`src/rtl/prio_req_sequencer.sv`:
```
// prio_req_sequencer: collects sticky requests, feeds pend & mask to an external priority encoder,
// serves the winning index over valid/ready and tracks service/loss statistics.
module prio_req_sequencer #(
    parameter logic [7:0] NONE_CODE = 8'hF0,
    parameter int         CNT_W     = 8
) (
    input  logic             clk,
    input  logic             rst,
    input  logic [15:0]      req_in,
    input  logic [15:0]      mask,
    output logic [15:0]      enc_in,
    input  logic [7:0]       enc_code,
    output logic             out_valid,
    output logic [3:0]       out_idx,
    input  logic             out_ready,
    output logic [15:0]      pend,
    output logic [CNT_W-1:0] served_cnt,
    output logic [CNT_W-1:0] lost_cnt,
    output logic             code_err
);
    typedef enum logic {IDLE, HOLD} state_t;
    localparam logic [CNT_W-1:0] CNT_MAX = '1;
    state_t      state, state_next;
    logic [15:0] mask_q, clr;
    logic        xfer, grant, bad, lost;
    // mask is registered so enc_in depends only on flops
    assign enc_in = pend & mask_q;
    always_comb begin
        xfer  = state == HOLD && out_ready;
        clr   = xfer ? 16'(1) << out_idx : '0;
        grant = state == IDLE && enc_code < 8'd16 && enc_in[enc_code[3:0]];
        bad   = state == IDLE && enc_code != NONE_CODE && !grant;
        lost  = |(req_in & pend & ~clr);
    end
    always_ff @(posedge clk)
        state <= rst ? IDLE : state_next;
    always_comb
        state_next = state == IDLE ? (grant ? HOLD : IDLE) : (out_ready ? IDLE : HOLD);
    always_comb
        out_valid = state == HOLD;
    always_ff @(posedge clk) begin
        if (rst) begin
            pend       <= '0;
            mask_q     <= '0;
            out_idx    <= '0;
            served_cnt <= '0;
            lost_cnt   <= '0;
            code_err   <= 1'b0;
        end else begin
            pend   <= (pend & ~clr) | req_in;
            mask_q <= mask;
            if (grant)
                out_idx <= enc_code[3:0];
            if (xfer && served_cnt != CNT_MAX)
                served_cnt <= served_cnt + 1'b1;
            if (lost && lost_cnt != CNT_MAX)
                lost_cnt <= lost_cnt + 1'b1;
            if (bad)
                code_err <= 1'b1;
        end
    end
endmodule

```
`config.mk`:
```
export PLATFORM = ihp-sg13g2
export DESIGN_NAME = prio_req_sequencer
export DESIGN_NICKNAME = d
export VERILOG_FILES = /design/src/rtl/prio_req_sequencer.sv
export SDC_FILE = /design/constraint.sdc
export NUM_CORES = 1
export LEC_CHECK = 0
export BUFFER_PORTS_ARGS = -buffer_cell sg13g2_buf_1
export CAP_MARGIN = 5
export CORE_ASPECT_RATIO = 0.9
export CORE_MARGIN = 22
export CORE_UTILIZATION = 56
export CTS_CLUSTER_DIAMETER = 60
export DETAILED_ROUTE_END_ITERATION = 10
export PLACE_DENSITY = 0.87
export SYNTH_ARGS = -nofsm -noshare
export SYNTH_HDL_FRONTEND = slang
export SYNTH_SLANG_ARGS = --single-unit
```
`constraint.sdc`:
```
create_clock -name clk -period 3.55 [get_ports clk]
set_clock_uncertainty 0.1 [all_clocks]
set_input_delay 0.71 -clock clk [delete_from_list [all_inputs] [get_ports clk]]
set_output_delay 0.71 -clock clk [all_outputs]
set_load 0.02 [all_outputs]
```
# Word level (Yosys, flattened, before mapping)
# Cells that the tools add are included.
# totals
reg_bits,54
input_bits,43
out_inout_bits,54
word_cells,37
# classes
add_sub_neg,2
n_lt_le_gt_ge,2
n_eq_ne,3
n_shift,1
muxes,6
n_bitwise,7
reduce_logical,9
# ops
cell,n
AND 16 bit,4
"inequality test 8 bit, second input constant",3
"adder 8 x 1 -> 8 bit, second input constant",2
2-to-1 mux 16 bit,1
inverter 16 bit,1
OR 16 bit,1
OR reduction 16 bit,1
"left shift 1 x 4 -> 16 bit, first input constant",1
"less-than comparator 8 x 5 -> 1 bit, second input constant",1
logical AND 1 bit,7
"less-than comparator 4 x 5 -> 1 bit, second input constant",1
binary-select mux 1 bit (select 4 bit),1
2-to-1 mux 1 bit,4
zero test 1 bit,1
inverter 1 bit,1

# Depth between registers and ports, before layout
# Gate-level depths: netlist of the first run.
# logic_depth
word_depth,6
ltp_mapped,8

# Worst setup path before layout of the first run
# No wires, ideal clock.
# synth_timing
kind,input-to-reg
startpoint,input port out_ready
endpoint,register lost_cnt[6]
arrival_ns,1.575
required_time_ns,3.312
setup_slack_ns,1.737
path_stages,8
path_cell_list,nand3b_1 > buf_4 > or4_1 > a22oi_1 > and4_1 > buf_8 > a21oi_2 > a221oi_1
# synth_via
elab_chain_cells,6
# synth_lines
element,line_no,rtl
from (decl),15,"input logic out_ready,"
logical AND 1 bit,29,xfer = state == HOLD && out_ready;
2-to-1 mux 16 bit,30,clr = xfer ? 16'(1) << out_idx : '0;
inverter 16 bit,33,lost = |(req_in & pend & ~clr);
AND 16 bit,33,
OR reduction 16 bit,33,
logical AND 1 bit,56,if (lost && lost_cnt != CNT_MAX)
to (signal assigned),57,lost_cnt <= lost_cnt + 1'b1;
to (decl),18,"output logic [CNT_W-1:0] lost_cnt,"
# Every way passes these cells.
# A chain may end at the register's enable or synchronous reset.

# Final worst setup path of the first run
# layout_timing
startpoint,input port out_ready
endpoint,register lost_cnt[3]
# The elaborated chain is that of the path after synthesis.

==> impl_metrics.ini, run 1 <==
[run_status]
outcome = finished, final reports clean

[power_and_ir_drop]
power_density_mw_per_mm2 = 189
p_clk_share_pct = 18.8
switchingPower_uw = 204
ir_drop_mv = 2.03
seq_power_share_pct = 72.3
combinationalPowerShare_pct = 8.9
p_int_uw = 982
p_sw_share_pct = 17.2
cellLeakagePower_nw = 179

[die]
start_util_pct = 58.8
tapCellCount = 0
ioPinCount = 97
die_y_um = 135
die_x_um = 145
core_area_mm2 = 0.00876
die-area_mm2 = 0.0196
row_count = 23

[routing]
wl_per_cell_um = 24.6
vias = 2531
drt_wl_total_mm = 11.4
dr.pass1.iters = 4
avgViaCountPerCell = 5.45
drc = 0
metal3WireLength_mm = 4.80
metal2_length_mm = 6.23
drtAntennaViolNets = 0
metal4_length_um = 403
drtIter0Drc = 156

[grt]
grt_use_metal2_pct = 21.2
antenna_found_initial = 0
grt-busiest-layer = Metal2
use_metal3_pct = 12.3
metal4_usage_pct = 0.268
grt_pass1_vias = 2557
grt_usage_pct = 8.10
grt_overflow = 0
grt_pass1_wl_mm = 17.4
grt_start_max_net_pins = 9

[synth]
yosys-top-cells-area = dfrbpq_1 (51%), and2_1 (5.8%), nor2_1 (5.1%)
synth_top_cell_area_share_pct = 51.4
yosys.area_share.simple_pct = 29.7
ys.flop_type = dfrbpq_1
syn-instance-count = 304
synth_sequential_area_ratio_pct = 51.4
ys_types = 32
synth_warnings = 1
muxShareOfSynthArea_pct = 3.59
synthesis.area_mm2 = 0.00515
synth-xor-area-share_pct = 1.69
synth.avg_cell_area_um2 = 16.9
synth_comb_area_leader = simple AND/OR/NAND/NOR gates
ys_ff_latch = 54
synth_top_area_cell = dfrbpq_1
synth_compound_gate_area_share_pct = 9.02

[sta]
hold_viol = 0
period_minus_slack_ns = 2.13
setup_tns_ns = 0
worst_slew_pin_slew_ns = 0.290
setup_viol = 0
max_freq_ghz = 0.469
min_period_over_period_pct = 60.1
rsz0062_at_grt = false
drv_fanout = 0
slew_headroom_pct = 88.4
slew_violations = 0

[clock_network]
cts-htree-levels = 3
path_clk_slew_ns = 0.05
postCtsSetupBuffers = 0
cts_max_path_buffers = 2
insertion_delay_ns = 0.24
postCtsHoldBufs = 0
cts.sinks = 54
ctsResizeCount = 0
cts_tree = built
clockRootBuffer = buf_4
numCtsBuffers = 9

[cells_and_area]
layout-drive-gt1-share_pct = 3.66
most-common-layout-cells = buf_1 (111), dfrbpq_1 (54), tiehi (54), nor2_1 (36), and2_1 (33)
final_common_cell = buf_1
diodes = 0
multi_input_area_mm2 = 0.00227
fill_cells = 421
stdcell_area_mm2 = 0.00630
syn_to_final_growth_pct = 22.3
nets = 507
finalNonFillerCells = 464
seq_area_mm2 = 0.00265

[critical_path]
regToRegSetupSlack_ns = 1.64
cp-end-kind = flip-flop
start_kind = primary input
reg2reg_to = lost_cnt[3]
cp_data_required_time_ns = 3.57
reg2reg_depth = 8
cp_max_fo = 8
cp_data_arrival_time_ns = 2.15
timing.rr.start = out_valid
critPathKind = in2reg

[flow_run]
maxCapViolCount = 0

[placement]
hpwl_mm = 9.60
placed_cells_incl_taps = 453
gp_congestion = 0.554
dpl_cell_area_mm2 = 0.00615
io_buffer_count = 96

[min_path]
holdPathStages = 2
hold_class = reg2reg
hold_start = code_err
min_to = code_err
cells by family after synthesis:
| family | after synthesis |
|---|---|
| simple gates | 168 |
| flops | 54 |
| compound gates | 44 |
| buf+inv | 23 |
| mux | 8 |
| xor+xnor | 6 |
| other cells | 1 |
metal layers:
layer | vias up | part of all wire [%]
Metal5 | - | 0
Metal2 | 1114 | 54
Metal3 | 67 | 42
Metal1 | 1350 | -
Metal4 | 0 | 3.5
critical path: stages:
cell and delay, ns:
buf_1 0.11, nand3b_1 0.29, or4_1 0.26, a22oi_1 0.10, and4_1 0.20, buf_1 0.22
a21oi_2 0.12, mux2_1 0.14
flip-flops by register name (all words and copies together) (netlist names):
signal / flops
code_err: 1
lost_cnt: 8
mask_q: 16
out_idx: 4
out_valid: 1
pend: 16
served_cnt: 8
power by group through the flow:
| stage | Sequential [mW] | Clock [mW] | Combinational [mW] |
|---|---|---|---|
| finish | 0.859 | 0.223 | 0.105 |
| global route | 0.860 | 0.248 | 0.115 |
| CTS | 0.859 | 0.227 | 0.104 |
| detailed placement | 0.870 | 0 | 0.104 |
| global placement | 0.869 | 0 | 0.102 |
| floorplan | 0.875 | 0 | 0.0622 |
how the worst max path moves through the flow:
stage	startpoint	end	slack [ns]	cells past startpoint
after CTS	out_ready	lost_cnt[0]	1.46	8
after global routing	out_ready	lost_cnt[3]	1.37	8
after global placement	out_ready	lost_cnt[1]	1.29	8
after detailed placement	out_ready	lost_cnt[0]	1.22	8
final	out_ready	lost_cnt[3]	1.42	8
after floorplan	out_ready	lost_cnt[6]	1.74	8
final cells by class:
cell class | instances | share of cell area [%]
Sequential cell | 54 | 42.0
Multi-Input combinational cell | 226 | 36.0
Timing Repair Buffer | 111 | 12.8
Tie cell | 54 | 6.22
Clock buffer | 9 | 2.07
Inverter | 8 | 0.692
Clock inverter | 2 | 0.173
stage by stage:
stage                     hold slack [ns]  power, mW  util, %  setup slack [ns]
after global placement              0.180      0.971     70.2              1.29
after detailed placement            0.213      0.974     70.2              1.22
after CTS                           0.227       1.19     71.8              1.46
after global routing                0.242       1.22     71.8              1.37
final                               0.221       1.19     71.8              1.42
after floorplan                     0.227      0.938        -              1.74
Yosys cell counts (2+ instances only):
cell and number:
a21o_1 2, a21oi_1 23, a21oi_2 7, a22oi_1 8, and2_1 33, and3_1 3, and4_1 6, buf_1 8
buf_2 2, buf_8 4, dfrbpq_1 54, inv_1 8, mux2_1 6, mux4_1 2, nand2_1 16, nand2b_1 5
nand3_1 20, nand3b_1 5, nand4_1 4, nor2_1 36, nor2b_1 26, nor3_1 7, o21ai_1 3, or4_1 4
xnor2_1 2, xor2_1 4
Power figures use the tool's default switching activity.
==> run 2, diff against run 1 <==
- ABC_AREA: unset -> 1
- CORE_UTILIZATION: 56 -> 48
- PLACE_DENSITY: 0.87 -> 0.78
- clock period: 3.55 -> 1.8 ns (I/O delays scaled with it)
==> run 2 against run 1 <==
Sequential share of layout area decreased by 2.1 points. Critical endpoint is now lost_cnt[0]. Critical path depth increased by 4. Largest cell class unchanged. First-iteration DRC count increased by 7.7%.
==> impl_metrics.ini, run 2 <==
[routing]
drtAntennaViolNets = 0
vias = 2791
dr.pass1.iters = 4
drt_wl_total_mm = 12.3
avgViaCountPerCell = 4.93
drtIter0Drc = 168
drc = 0
wl_per_cell_um = 21.8

[die]
start_util_pct = 49.3
tapCellCount = 0
core_area_mm2 = 0.0109
ioPinCount = 97
die-area_mm2 = 0.0225
die_y_um = 145
row_count = 26
die_x_um = 156

[cells_and_area]
nets = 609
final_common_cell = buf_1
utilization_pct = 60.5
finalNonFillerCells = 566
largestRegisters = mask_q (16), pend (16)
most-common-layout-cells = buf_1 (105), inv_1 (76), nand2_1 (64), dfrbpq_1 (54), tiehi (54)
layout-drive-gt1-share_pct = 6.71
syn_to_final_growth_pct = 22.8
diodes = 0

[placement]
gp_congestion = 0.561
io_buffer_count = 96
hpwl_mm = 10.5
dp_slack_ns = 0.135
placed_cells_incl_taps = 555

[synth]
synth_top_area_cell = dfrbpq_1
ys_types = 22
yosys-top-cells-count = inv_1 (74), nand2_1 (64), dfrbpq_1 (54)
yosys-top-cells-area = dfrbpq_1 (49%), nand2_1 (8.6%), inv_1 (7.5%)
ys.flop_type = dfrbpq_1
synth_warnings = 1
ys_ff_latch = 54
synthesis.area_mm2 = 0.00540
syn-instance-count = 403
synth_sequential_area_ratio_pct = 49.0
synth.avg_cell_area_um2 = 13.4
synth_top_cell_area_share_pct = 49.0
yosysMostFrequentCell = inv_1

[sta]
setup_tns_ns = 0
hold_viol = 0
worst_slew_pin_slew_ns = 0.182
setup_ws_ns = 0.335
max_freq_ghz = 0.683
setup_viol = 0
min_period_over_period_pct = 81.4
period_minus_slack_ns = 1.46
slew_violations = 0
rsz0062_at_grt = false
slew_headroom_pct = 92.7
drv_fanout = 0

[power_and_ir_drop]
ir_drop_mv = 8.29
cellLeakagePower_nw = 284
switchingPower_uw = 429
p_clk_share_pct = 18.9
power_density_mw_per_mm2 = 356
combinationalPowerShare_pct = 9.5
p_sw_share_pct = 18.2
seq_power_share_pct = 71.6
finalPower_mw = 2.36
p_int_mw = 1.93

[grt]
grt_pass1_wl_mm = 19.2
grt_usage_pct = 7.61
grt_start_max_net_pins = 9
grt_pass1_vias = 2952
antenna_found_initial = 0
grt_overflow = 0

[clock_network]
postCtsHoldBufs = 0
cts.sinks = 54
insertion_delay_ns = 0.23
clockRootBuffer = buf_4
ctsResizeCount = 0
cts-htree-levels = 3
cts_max_path_buffers = 2
cts_tree = built
numCtsBuffers = 9
path_clk_slew_ns = 0.06
postCtsSetupBuffers = 0

[critical_path]
start_kind = flip-flop
critPathKind = reg2reg
cp-end-kind = flip-flop
cp_max_fo = 8
cp_data_arrival_time_ns = 1.47
cp_data_required_time_ns = 1.81

[min_path]
hold_class = in2reg

[flow_run]
maxCapViolCount = 0

[run_status]
outcome = finished, final reports clean
[run 2: cell families after synthesis]
logic type,count (synthesis),synth area share [%]
and+or+nand+nor,215,33.3
DFF,54,49.0
AOI/OAI and AO/OA,46,7.83
buffers and inverters,86,9.41
xor gates and xnor gates,1,0.269
other,1,0.134
[run 2: worst paths after layout]
check	start	end	slack (ns)	cells past startpoint
worst min register to register	code_err	code_err	0.20	2
worst min-delay path	mask[10]	mask_q[10]	0.17	2
worst max-delay path	out_idx[0]	lost_cnt[0]	0.34	12
worst max register to register	out_idx[0]	lost_cnt[0]	0.34	12
[run 2: per-stage QoR]
step | cell area (um2) | hold slack [ns]
after global placement | 6480 | 0.183
final | 6630 | 0.170
after CTS | 6630 | 0.153
after floorplan | 5780 | 0.222
after global routing | 6630 | 0.140
after detailed placement | 6480 | 0.185
[run 2: power by group through the flow]
stage | logic (mW) | registers [mW] | clock network [mW]
global route | 0.252 | 1.69 | 0.506
CTS | 0.223 | 1.69 | 0.467
global placement | 0.218 | 1.71 | 0
detailed placement | 0.222 | 1.71 | 0
finish | 0.224 | 1.69 | 0.447
floorplan | 0.122 | 1.73 | 0
[run 2: routing by layer]
layer   wire, um  share of wire, %  track usage (%)
Metal2      6400                52             18.3
Metal3      5570                45             12.6
Metal4       343               2.8            0.180
Metal5        27              0.22                0
[run 2: area by class of cell]
class / count / area (um2)
fillers: 653 / 4320
clock buffers: 9 / 131
repair buffers: 106 / 771
multi-input cells: 262 / 2240
clock inverters: 2 / 10.9
inverters: 79 / 439
flip-flops and latches: 54 / 2650
tie cells: 54 / 392
[run 2: worst max-delay path: stages (launching register included)]
cell,delay [ns]
dfrbpq_1,0.26
inv_1,0.08
nand3_1,0.13
nor2_1,0.13
nor2_1,0.08
nand2_1,0.04
nand2_1,0.05
nor2_1,0.08
nand2_1,0.08
nor2_2,0.13
nor2_1,0.07
nor2_1,0.08
nor3_2,0.04
==> run 3, diff against run 2 <==
- ABC_AREA: 1 -> 0
- CORE_UTILIZATION: 48 -> 52
- PLACE_DENSITY: 0.78 -> 0.81
- clock period: 1.8 -> 1.4 ns (I/O delays scaled with it)
==> run 3 against run 2 <==
The run now ends with setup timing unresolved. Combinational power rose by 35%. Core utilization is 11 points higher. Maximum frequency is 1.2% higher. Sequential power grew 28%. Die area decreased by 8.5%. Clock-buffer cell count grew 5. Hold slack lost 0.093 ns. Setup slack worse by 0.38 ns.
==> impl_metrics.ini, run 3 (synthesis gave the netlist of run 1 again) <==
[clock_network]
clockRootBuffer = buf_4
cts.sinks = 54
path_clk_slew_ns = 0.05
postCtsHoldBufs = 0
numCtsBuffers = 9
cts-htree-levels = 3
insertion_delay_ns = 0.24
cts_tree = built
cts_max_path_buffers = 2

[routing]
avgViaCountPerCell = 5.23
drc = 0
drtAntennaViolNets = 0
metal4_length_um = 336
vias = 2712
drt_wl_total_mm = 11.9
drtIter0Drc = 189
metal2_length_mm = 6.43
metal3WireLength_mm = 5.08
dr.pass1.iters = 4
wl_per_cell_um = 22.8

[cells_and_area]
final_common_cell = buf_1
largestRegisters = mask_q (16), pend (16)
diodes = 0
most-common-layout-cells = buf_1 (157), tiehi (54), dfrbpq_1 (49), nor2_1 (36), and2_1 (33)
layout-drive-gt1-share_pct = 7.32
syn_to_final_growth_pct = 32.0
utilization_pct = 71.6
stdcell_area_mm2 = 0.00680
finalNonFillerCells = 519
nets = 557

[run_status]
violations = setup timing
outcome = finished, violations left

[sta]
setup_ws_ns = -0.0470
min_period_over_period_pct = 103
slew_violations = 0
setup_viol = 7
slew_headroom_pct = 91.7
period_minus_slack_ns = 1.45
hold_viol = 0
whs_ns = 0.0774
setup_tns_ns = -0.225
rsz0062_at_grt = true
max_freq_ghz = 0.691
drv_fanout = 0
worst_slew_pin_slew_ns = 0.208

[critical_path]
reg2reg_depth = 8
reg2reg_to = lost_cnt[6]
cp_data_required_time_ns = 1.41
cp-end-kind = flip-flop
timing.rr.start = out_idx[1]
critPathKind = reg2reg
start_kind = flip-flop
cp_data_arrival_time_ns = 1.45
regToRegSetupSlack_ns = -0.05
cp_max_fo = 8

[placement]
hpwl_mm = 9.88
dpl_cell_area_mm2 = 0.00653
gp_congestion = 0.553
placed_cells_incl_taps = 498
io_buffer_count = 96
dp_slack_ns = -0.235

[grt]
grt_usage_pct = 7.89
grt_pass1_wl_mm = 17.9
grt_overflow = 0
grt_start_max_net_pins = 9
grt_pass1_vias = 2691
antenna_found_initial = 0

[min_path]
min_to = mask_q[7]
hold_start = mask[7]
hold_class = in2reg
holdPathStages = 2

[power_and_ir_drop]
power_density_mw_per_mm2 = 457
finalPower_mw = 3.10
ir_drop_mv = 4.32
cellLeakagePower_nw = 196

[die]
ioPinCount = 97
die_y_um = 138
core_area_mm2 = 0.00949
row_count = 24
die_x_um = 149
die-area_mm2 = 0.0206
start_util_pct = 54.2
tapCellCount = 0

[flow_run]
maxCapViolCount = 0
==> run 3: per-layer routing <==
| layer | track usage (%) | part of all wire [%] |
|---|---|---|
| Metal5 | 0 | 0 |
| Metal4 | 0.133 | 2.8 |
| Metal3 | 12.0 | 43 |
| Metal2 | 20.4 | 54 |
==> run 3: how the worst max path moves through the flow <==
stage / start / to / cells after the start
2_1_floorplan: out_ready / lost_cnt[6] / 8
3_3_place_gp: out_ready / lost_cnt[4] / 9
3_5_place_dp: out_ready / lost_cnt[3] / 9
4_1_cts: out_idx[1] / lost_cnt[3] / 8
5_1_grt: out_idx[1] / lost_cnt[6] / 8
6_report: out_idx[1] / lost_cnt[6] / 8
==> run 3: what timing repair did <==
item / CTS / global route
setup buffers: 2 / 3
pin swaps: 4 / 8
resized for setup: 9 / 4
endpoints found under the setup margin: 8 / 8
cloned: 0 / 0
==> run 3: power breakdown <==
| group | total, mW | internal (mW) | switching [mW] |
|---|---|---|---|
| sequential | 2.17 | 2.14 | 0.0277 |
| combinational | 0.303 | 0.132 | 0.172 |
| clock | 0.631 | 0.282 | 0.349 |
| total | 3.10 | 2.56 | 0.549 |
==> run 3: critical path, stage by stage (launching register included) <==
cell and delay, ns:
dfrbpq_2 0.21, nand3b_1 0.11, buf_4 0.11, nand3b_1 0.14, a22oi_1 0.11, and4_2 0.25, buf_8 0.10, a21oi_2 0.05
a221oi_1 0.14
==> run 3: cell type report <==
class,count,area (um2)
Clock buffer,14,167
Clock inverter,2,10.9
Fill cell,469,2700
Inverter,8,45.4
Multi-Input combinational cell,226,2290
Sequential cell,54,2650
Tie cell,54,392
Timing Repair Buffer,161,1240
